<file path="config.mk">
export PLATFORM = asap7
export DESIGN_NAME = op_imm_decode_stage
export DESIGN_NICKNAME = d
export VERILOG_FILES = /design/src/rtl/inst_id_pkg.sv /design/src/rtl/op_imm_id_comb.sv /design/src/rtl/op_imm_decode_stage.sv
export SDC_FILE = /design/constraint.sdc
export NUM_CORES = 1
export LEC_CHECK = 0
export ABC_AREA = 1
export BUFFER_PORTS_ARGS = -buffer_cell BUFx2_ASAP7_75t_R
export CAP_MARGIN = 20
export CORE_AREA = 3 3 10.3 12.3
export CORNER = BC
export CTS_CLUSTER_DIAMETER = 8
export DETAILED_ROUTE_END_ITERATION = 6
export DIE_AREA = 0 0 13.3 15.3
export PLACE_DENSITY = 0.91
export SYNTH_ARGS = -nofsm -noshare
export SYNTH_HDL_FRONTEND = slang
export SYNTH_SLANG_ARGS = --single-unit
</file>
<file path="constraint.sdc">
# times in ps, capacitances in fF
create_clock -name clk -period 373 [get_ports clk]
set_input_delay 18.65 -clock clk [delete_from_list [all_inputs] [get_ports clk]]
set_output_delay 18.65 -clock clk [all_outputs]
set_load 5 [all_outputs]
</file>
<file path="src/rtl/inst_id_pkg.sv">
`default_nettype none
// ============================================================================
// Module      : inst_id_pkg
// Description : Shared instruction-ID encoding and RV OP-IMM field constants
// Revision    : 1.0 - initial release
// ============================================================================
package inst_id_pkg;

  // Width of every instruction ID carried through the pipeline
  localparam int INST_ID_LEN = 6;

  typedef logic [INST_ID_LEN-1:0] inst_id_t;

  // Instruction IDs; NONE_ID marks "not a legal instruction of this group"
  localparam inst_id_t NONE_ID  = 6'd0;
  localparam inst_id_t ADDI_ID  = 6'd1;
  localparam inst_id_t SLTI_ID  = 6'd2;
  localparam inst_id_t SLTIU_ID = 6'd3;
  localparam inst_id_t XORI_ID  = 6'd4;
  localparam inst_id_t ORI_ID   = 6'd5;
  localparam inst_id_t ANDI_ID  = 6'd6;
  localparam inst_id_t SLLI_ID  = 6'd7;
  localparam inst_id_t SRLI_ID  = 6'd8;
  localparam inst_id_t SRAI_ID  = 6'd9;

  // Major opcode of the OP-IMM group
  localparam logic [6:0] OP_IMM = 7'b0010011;

  // funct3 encodings within OP-IMM
  localparam logic [2:0] F3_ADD  = 3'b000;
  localparam logic [2:0] F3_SLL  = 3'b001;
  localparam logic [2:0] F3_SLT  = 3'b010;
  localparam logic [2:0] F3_SLTU = 3'b011;
  localparam logic [2:0] F3_XOR  = 3'b100;
  localparam logic [2:0] F3_SR   = 3'b101;
  localparam logic [2:0] F3_OR   = 3'b110;
  localparam logic [2:0] F3_AND  = 3'b111;

  // Upper immediate field that selects an arithmetic right shift
  localparam logic [6:0] SRA_UPPER_32 = 7'b0100000;
  localparam logic [5:0] SRA_UPPER_64 = 6'b010000;

endpackage : inst_id_pkg
`default_nettype wire

</file>
<file path="src/rtl/op_imm_id_comb.sv">
`default_nettype none
// ============================================================================
// Module      : op_imm_id_comb
// Description : Combinational decoder for the RV32I/RV64I OP-IMM group.
//               Produces ID, illegal flag, sign-extended immediate, shamt and
//               register indices from a raw 32-bit instruction.
// Revision    : 1.0 - initial release
// ============================================================================
module op_imm_id_comb
  import inst_id_pkg::*;
#(
  parameter int XLEN = 32
) (
  input  logic [31:0]            instr_i,
  output logic                   hit_o,
  output logic [INST_ID_LEN-1:0] id_o,
  output logic                   illegal_o,
  output logic [XLEN-1:0]        imm_o,
  output logic [5:0]             shamt_o,
  output logic [4:0]             rd_o,
  output logic [4:0]             rs1_o
);

  logic       w_upper_zero;  // shift upper field is all zero
  logic       w_upper_sra;   // shift upper field selects SRAI
  logic [5:0] w_shamt_raw;   // shamt as seen for this XLEN

  // The shift upper field and shamt width depend on the datapath width.
  // On RV32 bit 25 belongs to the upper field, so a set bit 25 simply fails
  // both the zero and SRA comparisons and ends up illegal.
  if (XLEN == 64) begin : g_rv64
    assign w_upper_zero = (instr_i[31:26] == 6'b000000);
    assign w_upper_sra  = (instr_i[31:26] == SRA_UPPER_64);
    assign w_shamt_raw  = instr_i[25:20];
  end else begin : g_rv32
    assign w_upper_zero = (instr_i[31:25] == 7'b0000000);
    assign w_upper_sra  = (instr_i[31:25] == SRA_UPPER_32);
    assign w_shamt_raw  = {1'b0, instr_i[24:20]};
  end

  assign imm_o = {{(XLEN-12){instr_i[31]}}, instr_i[31:20]};
  assign rd_o  = instr_i[11:7];
  assign rs1_o = instr_i[19:15];

  logic [INST_ID_LEN-1:0] w_id_raw;
  logic                   w_legal;
  logic [5:0]             w_shamt_sel;

  // funct3 / upper-field decode; only meaningful when the opcode hits
  always_comb begin
    w_id_raw    = NONE_ID;
    w_legal     = 1'b1;
    w_shamt_sel = 6'd0;
    case (instr_i[14:12])
      F3_ADD:  w_id_raw = ADDI_ID;
      F3_SLT:  w_id_raw = SLTI_ID;
      F3_SLTU: w_id_raw = SLTIU_ID;
      F3_XOR:  w_id_raw = XORI_ID;
      F3_OR:   w_id_raw = ORI_ID;
      F3_AND:  w_id_raw = ANDI_ID;
      F3_SLL: begin
        w_shamt_sel = w_shamt_raw;
        if (w_upper_zero) w_id_raw = SLLI_ID;
        else              w_legal  = 1'b0;
      end
      F3_SR: begin
        w_shamt_sel = w_shamt_raw;
        if (w_upper_zero)     w_id_raw = SRLI_ID;
        else if (w_upper_sra) w_id_raw = SRAI_ID;
        else                  w_legal  = 1'b0;
      end
      default: w_legal = 1'b0;
    endcase
  end

  assign hit_o     = (instr_i[6:0] == OP_IMM);
  assign illegal_o = hit_o && !w_legal;
  assign id_o      = (hit_o && w_legal) ? w_id_raw : NONE_ID;
  assign shamt_o   = hit_o ? w_shamt_sel : 6'd0;

endmodule : op_imm_id_comb
`default_nettype wire

</file>
<file path="src/rtl/op_imm_decode_stage.sv">
`default_nettype none
// ============================================================================
// Module      : op_imm_decode_stage
// Description : One valid/ready pipeline stage decoding the OP-IMM group,
//               with flush and a saturating illegal-encoding counter.
// Revision    : 1.0 - initial release
// ============================================================================
module op_imm_decode_stage
  import inst_id_pkg::*;
#(
  parameter int XLEN        = 32,
  parameter int INST_ID_LEN = inst_id_pkg::INST_ID_LEN,
  parameter int CNT_W       = 8
) (
  input  logic                   clk,
  input  logic                   rst_n,
  input  logic                   flush,
  input  logic                   in_valid,
  output logic                   in_ready,
  input  logic [31:0]            in_instr,
  output logic                   out_valid,
  input  logic                   out_ready,
  output logic                   out_hit,
  output logic [INST_ID_LEN-1:0] out_instr_id,
  output logic [XLEN-1:0]        out_imm,
  output logic [5:0]             out_shamt,
  output logic [4:0]             out_rd,
  output logic [4:0]             out_rs1,
  output logic                   out_illegal,
  output logic [CNT_W-1:0]       illegal_cnt
);

  // Decoder outputs for the instruction currently offered upstream
  logic                                w_hit;
  logic [inst_id_pkg::INST_ID_LEN-1:0] w_id;
  logic                                w_illegal;
  logic [XLEN-1:0]                     w_imm;
  logic [5:0]                          w_shamt;
  logic [4:0]                          w_rd;
  logic [4:0]                          w_rs1;

  op_imm_id_comb #(
    .XLEN (XLEN)
  ) u_dec (
    .instr_i   (in_instr),
    .hit_o     (w_hit),
    .id_o      (w_id),
    .illegal_o (w_illegal),
    .imm_o     (w_imm),
    .shamt_o   (w_shamt),
    .rd_o      (w_rd),
    .rs1_o     (w_rs1)
  );

  // Pipeline register and counter state
  logic                   valid_q,   valid_d;
  logic                   hit_q,     hit_d;
  logic [INST_ID_LEN-1:0] id_q,      id_d;
  logic [XLEN-1:0]        imm_q,     imm_d;
  logic [5:0]             shamt_q,   shamt_d;
  logic [4:0]             rd_q,      rd_d;
  logic [4:0]             rs1_q,     rs1_d;
  logic                   illegal_q, illegal_d;
  logic [CNT_W-1:0]       cnt_q,     cnt_d;

  logic w_accept;

  // Ready does not depend on flush, so a flush never stalls upstream
  assign in_ready = !valid_q || out_ready;
  assign w_accept = in_valid && in_ready;

  // Next-state: flush dominates, then accept (load), then plain consume
  always_comb begin
    valid_d   = valid_q;
    hit_d     = hit_q;
    id_d      = id_q;
    imm_d     = imm_q;
    shamt_d   = shamt_q;
    rd_d      = rd_q;
    rs1_d     = rs1_q;
    illegal_d = illegal_q;
    cnt_d     = cnt_q;
    if (flush) begin
      valid_d = 1'b0;
    end else if (w_accept) begin
      valid_d   = 1'b1;
      hit_d     = w_hit;
      id_d      = INST_ID_LEN'(w_id);
      imm_d     = w_imm;
      shamt_d   = w_shamt;
      rd_d      = w_rd;
      rs1_d     = w_rs1;
      illegal_d = w_illegal;
      if (w_illegal && (cnt_q != {CNT_W{1'b1}})) begin
        cnt_d = cnt_q + 1'b1;
      end
    end else if (valid_q && out_ready) begin
      valid_d = 1'b0;
    end
  end

  // State register with synchronous active-low reset
  always_ff @(posedge clk) begin
    if (!rst_n) begin
      valid_q   <= 1'b0;
      hit_q     <= 1'b0;
      id_q      <= INST_ID_LEN'(NONE_ID);
      imm_q     <= '0;
      shamt_q   <= 6'd0;
      rd_q      <= 5'd0;
      rs1_q     <= 5'd0;
      illegal_q <= 1'b0;
      cnt_q     <= '0;
    end else begin
      valid_q   <= valid_d;
      hit_q     <= hit_d;
      id_q      <= id_d;
      imm_q     <= imm_d;
      shamt_q   <= shamt_d;
      rd_q      <= rd_d;
      rs1_q     <= rs1_d;
      illegal_q <= illegal_d;
      cnt_q     <= cnt_d;
    end
  end

  assign out_valid    = valid_q;
  assign out_hit      = hit_q;
  assign out_instr_id = id_q;
  assign out_imm      = imm_q;
  assign out_shamt    = shamt_q;
  assign out_rd       = rd_q;
  assign out_rs1      = rs1_q;
  assign out_illegal  = illegal_q;
  assign illegal_cnt  = cnt_q;

endmodule : op_imm_decode_stage
`default_nettype wire
</file>
======== Word level (Yosys, flattened, before mapping) ========
Cells that the tools add are included.
storage, ports and cells
  register bits ........................... 45
  input bits .............................. 37
  output and inout port bits .............. 66
cells by class
  add/sub/neg operators ................... 1
  equal/unequal tests ..................... 10
  mux-type cells .......................... 13
  bitwise logic cells ..................... 2
  reduce and logical (&&, ||, !) cells .... 15
operator list
  cell                                                  number
  one-hot mux 6 bit (8 select lines)                    1
  equality test 3 bit (second input constant)           4
  2-to-1 mux 6 bit                                      2
  2-to-1 mux 5 bit                                      2
  adder 8 x 1 -> 8 bit (second input constant)          1
  inequality test 8 bit (second input constant)         1
  equality test 7 x 5 -> 1 bit (second input constant)  1
  equality test 7 x 6 -> 1 bit (second input constant)  1
  zero test 7 bit                                       1
  equality test 3 x 2 -> 1 bit (second input constant)  2
  logical AND 1 bit                                     5
  2-to-1 mux 1 bit                                      5
  2-to-1 mux 4 bit                                      1
  OR reduction 2 bit                                    2
  equality test 3 x 1 -> 1 bit (second input constant)  1
  zero test 3 bit                                       1
  2-to-1 mux 3 bit                                      1
  AND reduction 3 bit                                   1
  zero test 1 bit                                       2
  NOT 1 bit                                             2
  one-hot mux 1 bit (2 select lines)                    1
  AND reduction 2 bit                                   1
  nonzero test 2 bit                                    1
  logical OR 1 bit                                      1

======== Depth between registers and ports, before layout ========
Gate-level depths: netlist of run 1.
  depth after elaboration ................. 8
  gate-level depth with buffers ........... 9
  depth with buffers taken out ............ 9

======== Cells and area by module ========
From an unflattened synthesis of run 1, not the netlist that was laid out.
second synthesis, totals
  cell total of the unflattened synthesis .. 406
  area total of the unflattened synthesis .. 48.318 µm²
by module, submodules not included
  module               instances  cells an instance  area an instance (µm²)  sequential area each (µm²)
  op_imm_decode_stage  1          316                40.780                  18.954
  op_imm_id_comb       1          90                 7.538                   0.000

======== Worst setup path after synthesis of run 1 ========
OpenSTA, ideal clock, no wires.
  kind .................................... reg2reg
  start ................................... reg cnt_q[0], in the netlist illegal_cnt[0]
  end ..................................... reg cnt_q[0], in the netlist illegal_cnt[0]
  data arrival time ....................... 158.5 ps
  data required time ...................... 361.4 ps
  slack ................................... 202.8 ps
  cell stages (with the launch flop) ...... 9
  buffers on the path ..................... 1
  clock period less this slack ............ 170.2 ps
  path through ............................ DFFHQNx1 -> NOR2x2 -> NAND2x2 -> NOR3x2 -> AOI21x1 -> BUFx6f -> INVx8 -> OAI21x1 -> AOI21x1
on the way
  longest elaborated chain between the ends .. 3
  elaborated cells between the ends (all ways) .. 4
  classes of those cells .................. add/sub (1); eq/ne (1); reduce/logical (2)
ends and longest elaborated chain
  element                                                       RTL line                    source
  start: declaration                                            op_imm_decode_stage.sv:64   logic [CNT_W-1:0] cnt_q, cnt_d;
  start signal: assignment                                      op_imm_decode_stage.sv:123  cnt_q <= cnt_d;
  branches (longest 3 deep; another with adder 8 x 1 -> 8 bit)  n/a
Several ways; the timed one is not identified.
A chain may end at the register's enable or synchronous reset.

======== Worst setup path in the final report of run 1 ========
  start ................................... reg valid_q, in the netlist out_valid
  end ..................................... reg cnt_q[1], in the netlist illegal_cnt[1]
on the way
  longest elaborated chain between the ends .. 4
ends and longest elaborated chain
  element                        RTL line                    source
  start: declaration             op_imm_decode_stage.sv:56   logic valid_q, valid_d;
  start signal: assignment       op_imm_decode_stage.sv:115  valid_q <= valid_d;
  zero test 1 bit                op_imm_decode_stage.sv:69   assign in_ready = !valid_q || out_ready;
  logical OR 1 bit               op_imm_decode_stage.sv:69
  logical AND 1 bit              op_imm_decode_stage.sv:70   assign w_accept = in_valid && in_ready;
  AND reduction 3 bit (no line)  n/a
No other way between the ends.

==> run_results.csv, run 1 <==
group,metric,value,unit
job,timing.max_cap.violations,0,
grt,grt_pass1_wl,1.43,mm
yosys,synthAdderAreaFrac,0,
clocking,cts_buffers,5,
clocking,cts_root_buf,"BUFx2",
yosys,syn_area,34.9,µm²
timing,slew_violations,0,
clocking,clk_latency,41,ps
grt,grt_use_total,0.0566,
clocking,cts_tree,"built",
layout,layout-drive-gt1-share,0.564,
die,die-height,15.3,µm
clocking,clk_pin_slew,34,ps
worst_setup_path,cpMostUsedCell,"AOI21x1",
layout,final_common_cell,"BUFx2",
yosys,synth_compound_area_frac,0.242,
layout,final_cell_mix,"BUFx2, OA21x2, INVx1, DFFHQNx1, NOR2x1",
timing,layout_min_cycle_time,261,ps
worst_setup_path,cpPeakStageDelay,60,ps
yosys,avgSynthCellArea,0.122,µm²
worst_setup_path,worstPathArrival,300,ps
timing,worst_pin_slew,121,ps
power,power,0.000435,W
worst_setup_path,worstSetupPathType,"reg -> reg",
layout,fin_nets,437,
die,boundaryPins,103,
timing,tns,0,ps
placed_design,port_buffers,99,
outcome,status,"finished clean",
power,powerDensity,9460,nW/µm²
placed_design,globalplace.congestion,0.523,
drt,ant_nets,0,
worst_setup_path,crit_chain,"NOR2x1, NOR2x2, INVx6, AOI21x1, INVx8, OAI21x1, AOI21x1",
drt,detailedRoute.firstPassIterationCount,4,
yosys,yosys.area_share.simple,0.229,
die,die_x,13.3,µm
yosys,ys_seq_area_frac,0.351,
yosys,synth_cells,287,
yosys,ys_warn_count,1,
worst_setup_path,end_kind,"flop",
drt,drt-total-wl,996,µm
timing,rsz0062_at_grt,"no",
power,ir_drop,0.00325,V
drt,vias,2722,
worst_setup_path,critical-path-top-delay-family,"compound AO/OA/AOI/OAI gates",
worst_setup_path,required,412,ps
timing,setup_viol,0,
grt,grt_max_degree,38,
worst_setup_path,cp-start-kind,"flop",
worst_setup_path,path_max_fanout,37,
drt,post_drt_wl_per_cell,2.13,µm
worst_setup_path,slowest_stage,"AOI21x1",
clocking,ctsLongestPathBuffers,2,
worst_setup_path,path_buf_inv,2,
die,dieArea,203,µm²
timing,fmax,3840,MHz
grt,grt_pass1_vias,2632,
yosys,yosysUniqueCellTypes,29,
yosys,synth.ff_latch_count,42,
drt,drt_iter0_drc,62,
yosys,synth_xor_xnor_area_share,0.0184,
timing,fin_crit_sh,0.699,
drt,drc,0,
drt,vias_per_cell,5.83,
yosys,synth_comb_area_leader,"compound AO/OA/AOI/OAI gates",
die,fp.coreArea,64.5,µm²
clocking,htreeDepth,2,
power,leakagePower,28.4,nW
clocking,postCtsSetupRepairBufs,0,
clocking,cts_sinks,42,
timing,fin_skew,1.63,ps
layout,fillers,324,
placed_design,dpl.hpwl,763,µm
timing,hold_viol_final,0,
layout,area_growth,31.7,%
grt,grt_remaining_overflow,0,
die,start_util,0.541,
layout,diodes,0,
die,rows,33,
hold_path,min_path_type,"in -> reg",
timing,slew_headroom,0.623,
==> cell families (layout without fill, tap and decap cells) <==
group,after synthesis,count (layout)
AO/OA/AOI/OAI,80,80
XOR/XNOR,4,4
flip-flops,42,42
buffers and inverters,91,203
AND/OR/NAND/NOR,69,69
other,1,3
==> cells in the mapped netlist, drive strengths merged <==
master / number / area [µm²]
INV: 57 / 2.96
OR2: 1 / 0.0875
NOR3: 3 / 0.744
AND3: 1 / 0.0875
DFFHQN: 42 / 12.2
AND2: 3 / 0.321
AO21: 4 / 0.350
OA211: 1 / 0.117
OA21: 52 / 5.31
NAND3: 11 / 1.90
TIELO: 1 / 0.0437
NAND2: 16 / 1.57
AND4: 6 / 0.612
AOI21: 13 / 1.52
BUF: 34 / 2.55
NOR2: 28 / 2.68
XOR2: 4 / 0.642
OAI21: 10 / 1.17
==> power by group <==
group | internal [W] | switching (W)
logic | 0.0000402 | 0.0000577
registers | 0.000176 | 0.00000192
clock network | 0.0000927 | 0.0000657
==> path summary, 6_finish.rpt <==
check	start	end	slack, ps	depth (start not counted)
max	out_valid	illegal_cnt[1]	112	7
min	in_instr[26]	out_imm[6]	2	3
max reg2reg	out_valid	illegal_cnt[1]	112	7
min reg2reg	illegal_cnt[7]	illegal_cnt[7]	48	3
==> registers in the layout, indices dropped and copies added (netlist names) <==
| register | cells |
|---|---|
| out_illegal | 1 |
| illegal_cnt | 8 |
| out_valid | 1 |
| out_hit | 1 |
| out_rs1 | 5 |
| out_shamt | 5 |
| out_rd | 5 |
| out_instr_id | 4 |
| out_imm | 12 |
==> final cells by class <==
type,instances,area [µm²],area share
Clock buffer,7,1.24,0.0269
Clock inverter,1,0.321,0.00698
Inverter,57,2.96,0.0644
Multi-Input combinational cell,153,17.1,0.372
Sequential cell,42,12.2,0.266
Tap cell,66,1.92,0.0419
Tie cell,3,0.131,0.00285
Timing Repair Buffer,138,10.1,0.219
==> through the flow <==
| step | utilization | hold WS, ps | setup WS [ps] | area (µm²) | cells |
|---|---|---|---|---|---|
| 3_5_place_dp | 0.645 | 36.0 | 114 | 41.6 | 420 |
| 5_1_grt | 0.713 | -0.856 | 105 | 46.0 | 467 |
| 6_report | 0.713 | 1.69 | 112 | 46.0 | 467 |
| 4_1_cts | 0.705 | 0.486 | 118 | 45.5 | 460 |
| 2_1_floorplan | - | 22.5 | 203 | 35.0 | 289 |
| 3_3_place_gp | 0.645 | 35.9 | 121 | 41.6 | 420 |
==> routing by layer <==
layer / track usage / vias to the layer above / wire (µm)
M4: 0.0434 / 54 / 141
M1: - / 1096 / -
M2: 0.101 / 1403 / 329
M7: 0 / - / 0
M6: 0 / 0 / 0
M5: 0.0276 / 0 / 75
M3: 0.107 / 169 / 450
==> worst register-to-register path, stage delays in order (launching register included) <==
cell and delay [ps]:
DFFHQNx1 44, NOR2x1 18, NOR2x2 50, INVx6 41, AOI21x1 61, INVx8 17, OAI21x1 16, AOI21x1 10
==> what timing repair did <==
action / CTS / global route
hold buffers: 32 / 7
endpoints found under the hold margin: 23 / 7
gates resized for setup: 0 / 0
Power figures use the tool's default switching activity.
==> inputs of run 2 (changes only) <==
--- a/config.mk
+++ b/config.mk
@@ -8,12 +8,12 @@
 export ABC_AREA = 1
 export BUFFER_PORTS_ARGS = -buffer_cell BUFx2_ASAP7_75t_R
 export CAP_MARGIN = 20
-export CORE_AREA = 3 3 10.3 12.3
+export CORE_AREA = 3 3 10.5 12.6
 export CORNER = BC
 export CTS_CLUSTER_DIAMETER = 8
 export DETAILED_ROUTE_END_ITERATION = 6
-export DIE_AREA = 0 0 13.3 15.3
-export PLACE_DENSITY = 0.91
+export DIE_AREA = 0 0 13.5 15.6
+export PLACE_DENSITY = 0.87
 export SYNTH_ARGS = -nofsm -noshare
 export SYNTH_HDL_FRONTEND = slang
 export SYNTH_SLANG_ARGS = --single-unit
==> constraint.sdc (replaced) <==
# times in ps, capacitances in fF
create_clock -name clk -period 247 [get_ports clk]
set_input_delay 12.35 -clock clk [delete_from_list [all_inputs] [get_ports clk]]
set_output_delay 12.35 -clock clk [all_outputs]
set_load 5 [all_outputs]
==> run_results.csv, run 2 (synthesized netlist as in run 1, its figures left out) <==
group,metric,value,unit
outcome,status,"finished clean",
clocking,postCtsSetupRepairBufs,0,
timing,fmax,4950,MHz
timing,layout_min_cycle_time,202,ps
drt,detailedRoute.firstPassIterationCount,4,
clocking,clk_latency,41,ps
placed_design,dpl.hpwl,738,µm
power,ir_drop,0.00515,V
worst_setup_path,cp-start-kind,"flop",
worst_setup_path,required,288,ps
power,leakagePower,28.4,nW
clocking,cts_buffers,5,
power,powerDensity,13200,nW/µm²
grt,grt_remaining_overflow,0,
timing,worst_slack,45.1,ps
job,timing.max_cap.violations,0,
grt,grt_max_degree,37,
grt,grt_pass1_vias,2729,
clocking,htreeDepth,2,
timing,timing.hold.ws,4.71,ps
layout,fin_nets,445,
die,boundaryPins,103,
drt,vias_per_cell,5.69,
die,die_x,13.5,µm
clocking,clk_pin_slew,34,ps
timing,rsz0062_at_grt,"no",
worst_setup_path,path_max_fanout,8,
drt,vias,2715,
die,dieArea,211,µm²
worst_setup_path,ff2ff_setup_slack,45,ps
die,start_util,0.510,
timing,slew_headroom,0.661,
timing,fin_crit_sh,0.817,
placed_design,pre_cts_ws,40.9,ps
drt,post_drt_wl_per_cell,2.03,µm
drt,ant_nets,0,
layout,largest_register_ffs,12,
timing,tns,0,ps
placed_design,globalplace.congestion,0.516,
layout,diodes,0,
layout,final_cell_mix,"BUFx2, OA21x2, INVx1, DFFHQNx1, NOR2x1",
worst_setup_path,worstPathArrival,243,ps
die,fp.coreArea,68.4,µm²
die,die-height,15.6,µm
layout,final_common_cell,"BUFx2",
timing,fin_skew,2.96,ps
layout,area_growth,32.1,%
drt,drc,0,
clocking,cts_sinks,42,
timing,hold_viol_final,0,
timing,worst_pin_slew,109,ps
placed_design,port_buffers,99,
worst_setup_path,worstSetupPathType,"reg -> reg",
drt,drt_iter0_drc,56,
timing,setup_viol,0,
clocking,cts_root_buf,"BUFx2",
hold_path,min_path_type,"in -> reg",
clocking,cts_resized,0,
drt,drt-total-wl,966,µm
layout,layout-drive-gt1-share,0.572,
clocking,ctsLongestPathBuffers,2,
grt,grt_use_total,0.0550,
grt,grt_pass1_wl,1.47,mm
timing,slew_violations,0,
die,rows,34,
clocking,cts_tree,"built",
worst_setup_path,end_kind,"flop",
run 2: cell types whose count changed in the layout (fill, tap and decap cells not counted):
cell / change
INVx5: +1
INVx6: +1
BUFx24: -1
CKINVDCx5p33: -1
BUFx2: +7
BUFx3: +1
run 2: power breakdown:
part | internal, W | switching [W] | total, W
combinational | 0.0000626 | 0.0000876 | 0.000150
clock | 0.0000896 | 0.0000989 | 0.000189
sequential | 0.000267 | 0.00000287 | 0.000269
total | 0.000419 | 0.000189 | 0.000608
run 2: final timing paths:
check,from,cells after the start,endpoint
setup reg to reg,illegal_cnt[0],7,illegal_cnt[6]
hold / removal,in_instr[15],4,out_rs1[0]
setup / recovery,illegal_cnt[0],7,illegal_cnt[6]
hold reg to reg,illegal_cnt[7],3,illegal_cnt[7]
run 2: metrics by stage:
stage | instances | util | area, µm² | power [W]
after global routing | 477 | 0.674 | 46.1 | 0.000623
final | 477 | 0.674 | 46.1 | 0.000608
after CTS | 477 | 0.674 | 46.1 | 0.000610
after floorplan | 289 | - | 35.0 | 0.000382
after detailed placement | 423 | 0.610 | 41.7 | 0.000413
after global placement | 423 | 0.610 | 41.7 | 0.000412
run 2: layer usage:
| layer | part of all wire | vias to the layer above | global-route usage | routed length [µm] |
|---|---|---|---|---|
| M1 | - | 1113 | - | - |
| M2 | 0.34 | 1396 | 0.104 | 331 |
| M3 | 0.44 | 157 | 0.104 | 425 |
| M4 | 0.15 | 49 | 0.0384 | 141 |
| M5 | 0.069 | 0 | 0.0239 | 67 |
| M6 | 0 | 0 | 0 | 0 |
| M7 | 0 | - | 0 | 0 |
run 2: layout make-up:
| type | count | area, µm² |
|---|---|---|
| fillers | 347 | 22.3 |
| repair buffers | 146 | 10.7 |
| multi-input cells | 153 | 17.1 |
| flip-flops and latches | 42 | 12.2 |
| clock inverters | 2 | 0.219 |
| clock buffers | 6 | 0.802 |
| tie cells | 3 | 0.131 |
| well taps | 68 | 1.98 |
| inverters | 57 | 2.96 |
run 2: what timing repair did:
action                                  in CTS  in global routing
endpoints found under the setup margin       0                  0
hold endpoints to repair                    28                  0
hold buffers                                46                  0
run 2: critical path, stage by stage, from the launching register on:
cell and delay [ps]:
DFFHQNx1 56, NOR2x2 18, NAND2x2 19, NOR3x2 15, AOI21x1 49, INVx8 15
OAI21x1 14, AOI21x1 9
==> inputs of run 3 (changes only) <==
==> constraint.sdc (replaced) <==
# times in ps, capacitances in fF
create_clock -name clk -period 188 [get_ports clk]
set_input_delay 9.4 -clock clk [delete_from_list [all_inputs] [get_ports clk]]
set_output_delay 9.4 -clock clk [all_outputs]
set_load 5 [all_outputs]
==> run_results.csv, run 3 (synthesized netlist as in run 1, its figures left out) <==
group,metric,value,unit
layout,regArea,12.2,µm²
drt,vias_per_cell,5.70,
outcome,status,"finished clean",
worst_setup_path,cp-start-kind,"flop",
die,rows,34,
drt,ant_nets,0,
clocking,cts_buffers,5,
die,start_util,0.510,
grt,grt_use_total,0.0558,
clocking,cts_sinks,42,
worst_setup_path,path_max_fanout,8,
worst_setup_path,path_buf_inv,3,
layout,fin_cells,483,
die,fp.coreArea,68.4,µm²
layout,layout-drive-gt1-share,0.578,
worst_setup_path,critical-path-top-delay-family,"flip-flops",
worst_setup_path,required,231,ps
clocking,htreeDepth,2,
die,die-height,15.6,µm
placed_design,dp_cells,428,
layout,fin_nets,451,
layout,area_growth,34.2,%
drt,drt_iter0_drc,108,
timing,tns,0,ps
worst_setup_path,worstPathArrival,213,ps
worst_setup_path,cpPeakStageDelay,61,ps
layout,multi_input_area,17.1,µm²
timing,layout_min_cycle_time,171,ps
drt,drc,0,
timing,hold_viol_final,0,
worst_setup_path,end_kind,"flop",
die,dieArea,211,µm²
hold_path,min_from,"in_instr[7]",
timing,timing.hold.ws,3.15,ps
worst_setup_path,crit_chain,"INVx11, NAND2x1, NOR3x2, AOI21x1, BUFx6f, INVx8, OAI21x1, AOI21x1",
die,die_x,13.5,µm
timing,fin_skew,3.06,ps
worst_setup_path,reg2reg_from,"illegal_cnt[5]",
clocking,ctsLongestPathBuffers,2,
clocking,clk_latency,41,ps
placed_design,dpl.hpwl,756,µm
drt,post_drt_wl_per_cell,2.00,µm
drt,vias,2754,
worst_setup_path,cpMostUsedCell,"AOI21x1",
grt,grt_max_degree,37,
clocking,cts_tree,"built",
grt,grt_pass1_vias,2740,
placed_design,port_buffers,99,
layout,largest_register_ffs,12,
drt,detailedRoute.firstPassIterationCount,4,
layout,final_common_cell,"BUFx2",
power,ir_drop,0.00432,V
worst_setup_path,slowest_stage,"DFFHQNx1",
worst_setup_path,critical_path.startpoint,"illegal_cnt[5]",
timing,fmax,5860,MHz
grt,grt_remaining_overflow,0,
timing,fin_crit_sh,0.908,
power,powerDensity,17700,nW/µm²
grt,grt_pass1_wl,1.49,mm
die,boundaryPins,103,
worst_setup_path,worstSetupPathType,"reg -> reg",
layout,utilization,0.685,
timing,slew_violations,0,
placed_design,globalplace.congestion,0.517,
layout,final_cell_mix,"BUFx2, OA21x2, INVx1, DFFHQNx1, NOR2x1",
drt,drt-total-wl,966,µm
timing,setup_viol,0,
clocking,clk_pin_slew,32,ps
clocking,cts_root_buf,"BUFx2",
hold_path,min_path_type,"in -> reg",
layout,diodes,0,
timing,slew_headroom,0.725,
timing,worst_pin_slew,87.9,ps
power,power,0.000828,W
power,leakagePower,29.1,nW
timing,rsz0062_at_grt,"no",
layout,fillers,372,
job,timing.max_cap.violations,0,
-- run 3: cell types whose count changed in the layout (fill, tap and decap cells not counted), sizes merged --
| cell | previous run | this run |
|---|---|---|
| INV | 59 | 58 |
| BUF | 152 | 159 |
-- run 3: power breakdown --
group | internal [W] | leakage, nW | total (W) | switching [W]
Clock | 0.000148 | 0.984 | 0.000273 | 0.000125
Sequential | 0.000350 | 6.86 | 0.000354 | 0.00000368
Combinational | 0.0000851 | 21.3 | 0.000200 | 0.000115
-- run 3: path summary, 6_finish.rpt --
| path | to | slack [ps] | depth (start not counted) |
|---|---|---|---|
| worst max-delay path | illegal_cnt[6] | 17 | 8 |
| worst min-delay path | out_rd[0] | 3 | 4 |
| worst max register to register | illegal_cnt[6] | 17 | 8 |
| worst min register to register | illegal_cnt[7] | 49 | 3 |
-- run 3: what timing repair did --
action,in CTS,in global routing
hold buffers,47,0
gates resized for setup,0,0
endpoints found under the hold margin,28,0
setup buffers,0,0
setup endpoints to repair,0,0
-- run 3: cell type report --
type,count,area share
clock buffers,7,0.0221
clock inverters,1,0.00218
inverters,57,0.0632
multi-input cells,153,0.365
flip-flops and latches,42,0.261
well taps,68,0.0423
tie cells,3,0.00280
repair buffers,152,0.241
-- run 3: metrics by stage --
stage | cell area, µm² | worst slack [ps]
3_5_place_dp | 42.3 | 14.4
2_1_floorplan | 35.0 | 17.8
5_1_grt | 46.8 | 11.6
4_1_cts | 46.8 | 19.7
3_3_place_gp | 42.3 | 16.9
6_report | 46.8 | 17.2
-- run 3: per-layer routing --
layer  track usage  wire length (µm)  up-vias
M2           0.108               339     1412
M4          0.0353               134       52
M6               0                 0        0
M5          0.0265                70        0
M3           0.104               421      166
M7               0                 0        -
M1               -                 -     1124
-- run 3: worst register-to-register path: stages (launching register included) --
cell,delay [ps]
DFFHQNx1,61
INVx11,9
NAND2x1,16
NOR3x2,18
AOI21x1,13
BUFx6f,20
INVx8,13
OAI21x1,13
AOI21x1,9
